--- config.mk ---
export PLATFORM = ihp-sg13g2
export DESIGN_NAME = datapath
export DESIGN_NICKNAME = d
export VERILOG_FILES = /design/src/rtl/datapath.sv
export SDC_FILE = /design/constraint.sdc
export NUM_CORES = 2
export LEC_CHECK = 0
export BUFFER_PORTS_ARGS = -buffer_cell sg13g2_buf_2
export CAP_MARGIN = 10
export CORE_ASPECT_RATIO = 1.2
export CORE_MARGIN = 20
export CORE_UTILIZATION = 62
export CTS_CLUSTER_SIZE = 6
export DETAILED_ROUTE_END_ITERATION = 8
export PLACE_DENSITY = 0.79
export SETUP_SLACK_MARGIN = 0.2
export SLEW_MARGIN = 0
export SYNTH_ARGS = -nofsm -noshare
export SYNTH_HDL_FRONTEND = slang
export SYNTH_SLANG_ARGS = --single-unit
--- constraint.sdc ---
create_clock -name clock -period 10.8 [get_ports clock]
set_input_delay 1.08 -clock clock [delete_from_list [all_inputs] [get_ports clock]]
set_output_delay 1.08 -clock clock [all_outputs]
set_load 0.01 [all_outputs]
--- src/rtl/datapath.sv ---
// Mini-SRC CPU datapath: shared 32-bit bus, R0-R3, PC, IR, MAR, MDR, Y, Z, HI/LO and a combinational ALU.
// Define DATAPATH_DIV_EN to build the signed divider; without it, opcode 01111 yields zero.
module datapath (
    input  logic        clock,
    input  logic        clear,
    input  logic [31:0] Mdatain,
    input  logic        Read,
    input  logic [4:0]  opcode,
    input  logic        Cin,
    input  logic        R0in,
    input  logic        R1in,
    input  logic        R2in,
    input  logic        R3in,
    input  logic [15:0] R0_15_out,
    input  logic        PCin,
    input  logic        IncPC,
    input  logic        MARin,
    input  logic        MDRin,
    input  logic        IRin,
    input  logic        Yin,
    input  logic        HIin,
    input  logic        LOin,
    input  logic        Zhighin,
    input  logic        Zlowin,
    input  logic        PCout,
    input  logic        MDRout,
    input  logic        HIout,
    input  logic        LOout,
    input  logic        Zhighout,
    input  logic        Zlowout,
    output logic [31:0] BusMuxOut,
    output logic [31:0] PCval,
    output logic [31:0] IRval,
    output logic [31:0] MARval
);

    logic [31:0] r_q [4];
    logic [31:0] pc_q, ir_q, mar_q, mdr_q, y_q, hi_q, lo_q, zhigh_q, zlow_q;
    logic [31:0] bus;
    logic [63:0] alu_c;
    logic [3:0]  r_in;

    assign r_in = {R3in, R2in, R1in, R0in};

    // Walking from R15 down means the lowest selected index is the last to assign.
    always_comb begin
        bus = '0;
        if (|R0_15_out) begin
            for (int i = 15; i >= 0; i--) begin
                if (R0_15_out[i]) begin
                    bus = (i < 4) ? r_q[i[1:0]] : 32'h0;
                end
            end
        end else if (HIout) begin
            bus = hi_q;
        end else if (LOout) begin
            bus = lo_q;
        end else if (Zhighout) begin
            bus = zhigh_q;
        end else if (Zlowout) begin
            bus = zlow_q;
        end else if (PCout) begin
            bus = pc_q;
        end else if (MDRout) begin
            bus = mdr_q;
        end
    end

    logic [4:0]  amt;
    logic [31:0] sra;
    logic [63:0] ror_full, rol_full, prod;

    assign amt      = bus[4:0];
    assign sra      = $signed(y_q) >>> amt;
    assign ror_full = {y_q, y_q} >> amt;
    assign rol_full = {y_q, y_q} << amt;
    // Low 64 bits of the product of sign-extended operands equal the signed product.
    assign prod     = {{32{y_q[31]}}, y_q} * {{32{bus[31]}}, bus};

`ifdef DATAPATH_DIV_EN
    logic [31:0] quo, rem;

    // Zero divisor and MIN/-1 are pinned explicitly so neither depends on tool behaviour.
    always_comb begin
        quo = '0;
        rem = '0;
        if (bus == 32'h0) begin
            quo = 32'hFFFF_FFFF;
            rem = y_q;
        end else if (y_q == 32'h8000_0000 && bus == 32'hFFFF_FFFF) begin
            quo = y_q;
            rem = 32'h0;
        end else begin
            quo = $signed(y_q) / $signed(bus);
            rem = $signed(y_q) % $signed(bus);
        end
    end
`endif

    always_comb begin
        alu_c = {32'h0, bus};
        case (opcode)
            5'b00011: alu_c = {32'h0, y_q + bus + {31'h0, Cin}};
            5'b00100: alu_c = {32'h0, y_q - bus};
            5'b00101: alu_c = {32'h0, y_q >> amt};
            5'b00110: alu_c = {32'h0, sra};
            5'b00111: alu_c = {32'h0, y_q << amt};
            5'b01000: alu_c = {32'h0, ror_full[31:0]};
            5'b01001: alu_c = {32'h0, rol_full[63:32]};
            5'b01010: alu_c = {32'h0, y_q & bus};
            5'b01011: alu_c = {32'h0, y_q | bus};
`ifdef DATAPATH_DIV_EN
            5'b01111: alu_c = {rem, quo};
`else
            5'b01111: alu_c = 64'h0;
`endif
            5'b10000: alu_c = prod;
            5'b10001: alu_c = {32'h0, 32'h0 - bus};
            5'b10010: alu_c = {32'h0, ~bus};
            default:  alu_c = {32'h0, bus};
        endcase
    end

    always_ff @(posedge clock) begin
        if (clear) begin
            for (int i = 0; i < 4; i++) r_q[i] <= '0;
            pc_q    <= '0;
            ir_q    <= '0;
            mar_q   <= '0;
            mdr_q   <= '0;
            y_q     <= '0;
            hi_q    <= '0;
            lo_q    <= '0;
            zhigh_q <= '0;
            zlow_q  <= '0;
        end else begin
            for (int i = 0; i < 4; i++) begin
                if (r_in[i]) r_q[i] <= bus;
            end
            if (IncPC)       pc_q <= pc_q + 32'h1;
            else if (PCin)   pc_q <= bus;
            if (IRin)    ir_q    <= bus;
            if (MARin)   mar_q   <= bus;
            if (MDRin)   mdr_q   <= Read ? Mdatain : bus;
            if (Yin)     y_q     <= bus;
            if (HIin)    hi_q    <= bus;
            if (LOin)    lo_q    <= bus;
            if (Zhighin) zhigh_q <= alu_c[63:32];
            if (Zlowin)  zlow_q  <= alu_c[31:0];
        end
    end

    assign BusMuxOut = bus;
    assign PCval     = pc_q;
    assign IRval     = ir_q;
    assign MARval    = mar_q;

endmodule

==> impl_metrics.py <==
metrics = {
    "clocking": {
        "clk_pin_slew_ns": 0.02,
        "clock-root-buffer": "buf_16",
        "ctsHoldBuffers": 0,
        "clk_path_buf_depth": 3,
        "cts-resized-gates": 0,
        "cts_made_buffers": 87,
        "clkLatencyLatePin_ns": 0.35,
        "cts_sinks": 416,
        "clock_tree.htree_level_count": 4,
        "cts_post_setup_buffers_inserted": 0,
        "cts_tree": "built",
    },
    "sta": {
        "period_minus_slack_ns": 9.97,
        "setup_ws_ns": 0.833,
        "timing.slew.headroom_pct": 60.0,
        "fin_tns_setup_ns": 0,
        "whs_ns": 0.319,
        "timing.final.crit_share_pct": 92.3,
        "tightest_slew_ns": 1.00,
        "rsz0062_at_grt": "false",
        "setup_viol": 0,
        "slew_violations": 0,
        "drv_fanout": 2,
        "clock_skew_ns": 0.0264,
        "hold_viol": 0,
        "timing.fmax_ghz": 0.100,
    },
    "route": {
        "initialDrtViolationCount": 13988,
        "wl_mm": 522,
        "antenna_left": 0,
        "vias": 108262,
        "remaining_drc_errors": 0,
        "wl_per_cell_um": 35.8,
        "dr.pass1.iters": 6,
        "via_per_inst": 7.43,
    },
    "placement": {
        "gp_congestion": 0.799,
        "dp.cells": 14477,
        "portBuffers": 204,
        "dp_slack_ns": 0.827,
        "dp_hpwl_mm": 439,
    },
    "power_and_ir_drop": {
        "ir_drop_uv": 8140,
        "power.density_nw_per_um2": 75.4,
        "leakage_uw": 6.78,
    },
    "die": {
        "die_x_um": 507,
        "nWellTaps": 0,
        "io-pin-count": 205,
        "design.core.area_um2": 260000,
        "start_util_pct": 62.6,
        "num_rows": 147,
        "chipHeight_um": 601,
        "dieArea_um2": 305000,
    },
    "worst_setup_path": {
        "cp_num_buf_inv": 7,
        "path_class": "in -> reg",
        "rr_startpoint": "r_q[3][2]$_SDFFCE_PN0P_",
        "startpoint_type": "primary input",
        "crit_path_max_incr_delay_ns": 0.56,
        "required_ns": 10.97,
        "r2r_cells": 46,
        "critPathArrivalTime_ns": 10.14,
        "reg2reg_setup_slack_ns": 1.96,
        "cp_max_fo": 8,
        "r2r-end": "zlow_q[31]$_SDFFE_PP0P_",
        "path_delay_family": "compound AO/OA/AOI/OAI gates",
        "crit_top_cell": "a221oi_1",
        "endpoint_kind": "flip-flop",
        "slowest_stage": "a221oi_1",
    },
    "synthesis": {
        "synthFlopType": "dfrbpq_1",
        "synth-seq-cells": 416,
        "synth_top_area_share_pct": 15.0,
        "yosysWarnings": 1,
        "yosysUniqueCellTypes": 43,
        "syn_inst": 14600,
        "yosysSeqAreaShare_pct": 12.5,
        "synth_top_area_cell": "xnor2_1",
        "synth_area_um2": 163000,
        "ys_top_cells_by_area": "xnor2_1 15%, dfrbpq_1 13%, o21ai_1 9.4%",
        "syn_area_per_cell_um2": 11.1,
    },
    "grt": {
        "first_global_vias": 93801,
        "busiest_layer": "Metal2",
        "grt_start_max_net_pins": 17,
        "grt-ovfl-total": 0,
        "antenna_found_initial": 1,
        "gr-usage-all-layers_pct": 21.0,
        "grt_pass1_wl_mm": 738,
        "gr-usage-metal4_pct": 7.93,
        "grt_use_metal2_pct": 46.6,
        "metal3_usage_pct": 30.4,
    },
    "min_path": {
        "holdCritStartpoint": "MARval[7]$_SDFFE_PP0P_",
        "hold_path_class": "reg -> reg",
        "hold_path_end": "MARval[7]$_SDFFE_PP0P_",
        "worstHoldPathCells": 2,
    },
    "final_layout": {
        "finalNonFillerCells": 14579,
        "mostFrequentLayoutCell": "nand2_1",
        "layout_common_cells": "1956 x nand2_1, 1682 x o21ai_1, 1682 x xnor2_1",
        "nets": 14643,
        "drive_above_1_share_pct": 2.56,
        "area_growth_pct": -0.364,
    },
    "run_status": {
        "failed_checks": "max-fanout violations",
        "status": "complete, but fails checks",
    },
    "run": {
        "cap_violations": 0,
    },
}
==> through the flow <==
step | power (uW) | instance area (um^2) | utilization [%]
floorplan | 8290 | 166000 | -
global placement | 9890 | 157000 | 60.7
detailed placement | 10100 | 157000 | 60.7
CTS | 12000 | 162000 | 62.4
global route | 12800 | 162000 | 62.4
finish | 12200 | 162000 | 62.4
==> worst register-to-register path, delay by kind of cell, from the launching register on <==
| kind | cells | stage delay [ns] |
|---|---|---|
| and+or+nand+nor | 14 | 2.30 |
| DFF | 1 | 0.20 |
| xor gates and xnor gates | 1 | 0.16 |
| buffers and inverters | 5 | 1.03 |
| AOI/OAI and AO/OA | 26 | 4.98 |
==> synth_stat cells (3+ instances only) <==
cell / n
mux2_1: 227
nor4_2: 12
nand4_1: 168
a22oi_1: 447
or2_1: 195
inv_2: 11
buf_2: 333
nand2_2: 7
a21oi_2: 19
nand2b_1: 232
nor2_2: 4
buf_8: 112
xor2_1: 499
a21oi_1: 906
nor2b_1: 203
xnor2_1: 1682
buf_1: 1360
a21o_1: 306
and3_1: 185
nor3_1: 173
dfrbpq_1: 416
and4_1: 46
nor2_1: 1598
o21ai_1: 1682
nor3_2: 3
a221oi_1: 355
buf_16: 11
inv_4: 3
inv_1: 327
mux4_1: 5
nand3_1: 362
nand2_1: 1956
or4_1: 30
nor4_1: 51
nand3b_1: 74
or3_1: 82
and2_1: 283
buf_4: 229
==> how the worst max path moves through the flow <==
| stage | endpoint | from | slack [ns] | depth (start not counted) |
|---|---|---|---|---|
| after global placement | zhigh_q[30]$_SDFFE_PP0P_ | R0_15_out[0] | 1.07 | 48 |
| after detailed placement | zhigh_q[30]$_SDFFE_PP0P_ | R0_15_out[0] | 0.83 | 48 |
| after CTS | zhigh_q[30]$_SDFFE_PP0P_ | R0_15_out[0] | 1.19 | 47 |
| after global routing | zhigh_q[24]$_SDFFE_PP0P_ | R0_15_out[0] | 0.36 | 47 |
| after floorplan | zlow_q[31]$_SDFFE_PP0P_ | R0_15_out[1] | 3.75 | 61 |
| final | zlow_q[31]$_SDFFE_PP0P_ | R0_15_out[0] | 0.83 | 48 |
==> logic make-up (layout without fill, tap and decap cells) <==
group                  count (synthesis)  after routing  synth area share (%)
buffers and inverters               2387           1947                  13.1
AND/OR/NAND/NOR                     5667           5667                  29.1
other                                  1            420               0.00447
AO/OA/AOI/OAI                       3716           3716                  23.2
multiplexers                         232            232                  2.65
flip-flops                           416            416                  12.5
XOR/XNOR                            2181           2181                  19.5
==> metal layers <==
layer | wire length [um] | share of wire, %
Metal2 | 196000 | 37
Metal4 | 106000 | 20
Metal5 | 18700 | 3.6
Metal3 | 202000 | 39
==> cell type report <==
type | count | area (um^2)
antenna | 4 | 21.8
clock buffer | 97 | 4400
clock inverter | 1 | 10.9
fill | 14584 | 97600
inverter | 342 | 1910
multi-input combinational | 11796 | 121000
sequential | 416 | 20400
tie | 416 | 3020
timing repair buffer | 1507 | 11300
==> sequential cells by signal, summed over array words and instances (netlist names) <==
signal	cells
IRval	32
MARval	32
PCval	32
hi_q	32
lo_q	32
mdr_q	32
r_q	128
y_q	32
zhigh_q	32
zlow_q	32
==> power by group <==
part / switching [uW] / internal [uW]
sequential: 61.4 / 2210
clock: 597 / 1300
combinational: 5280 / 2750
No activity file was read; power rests on OpenSTA's default activity.
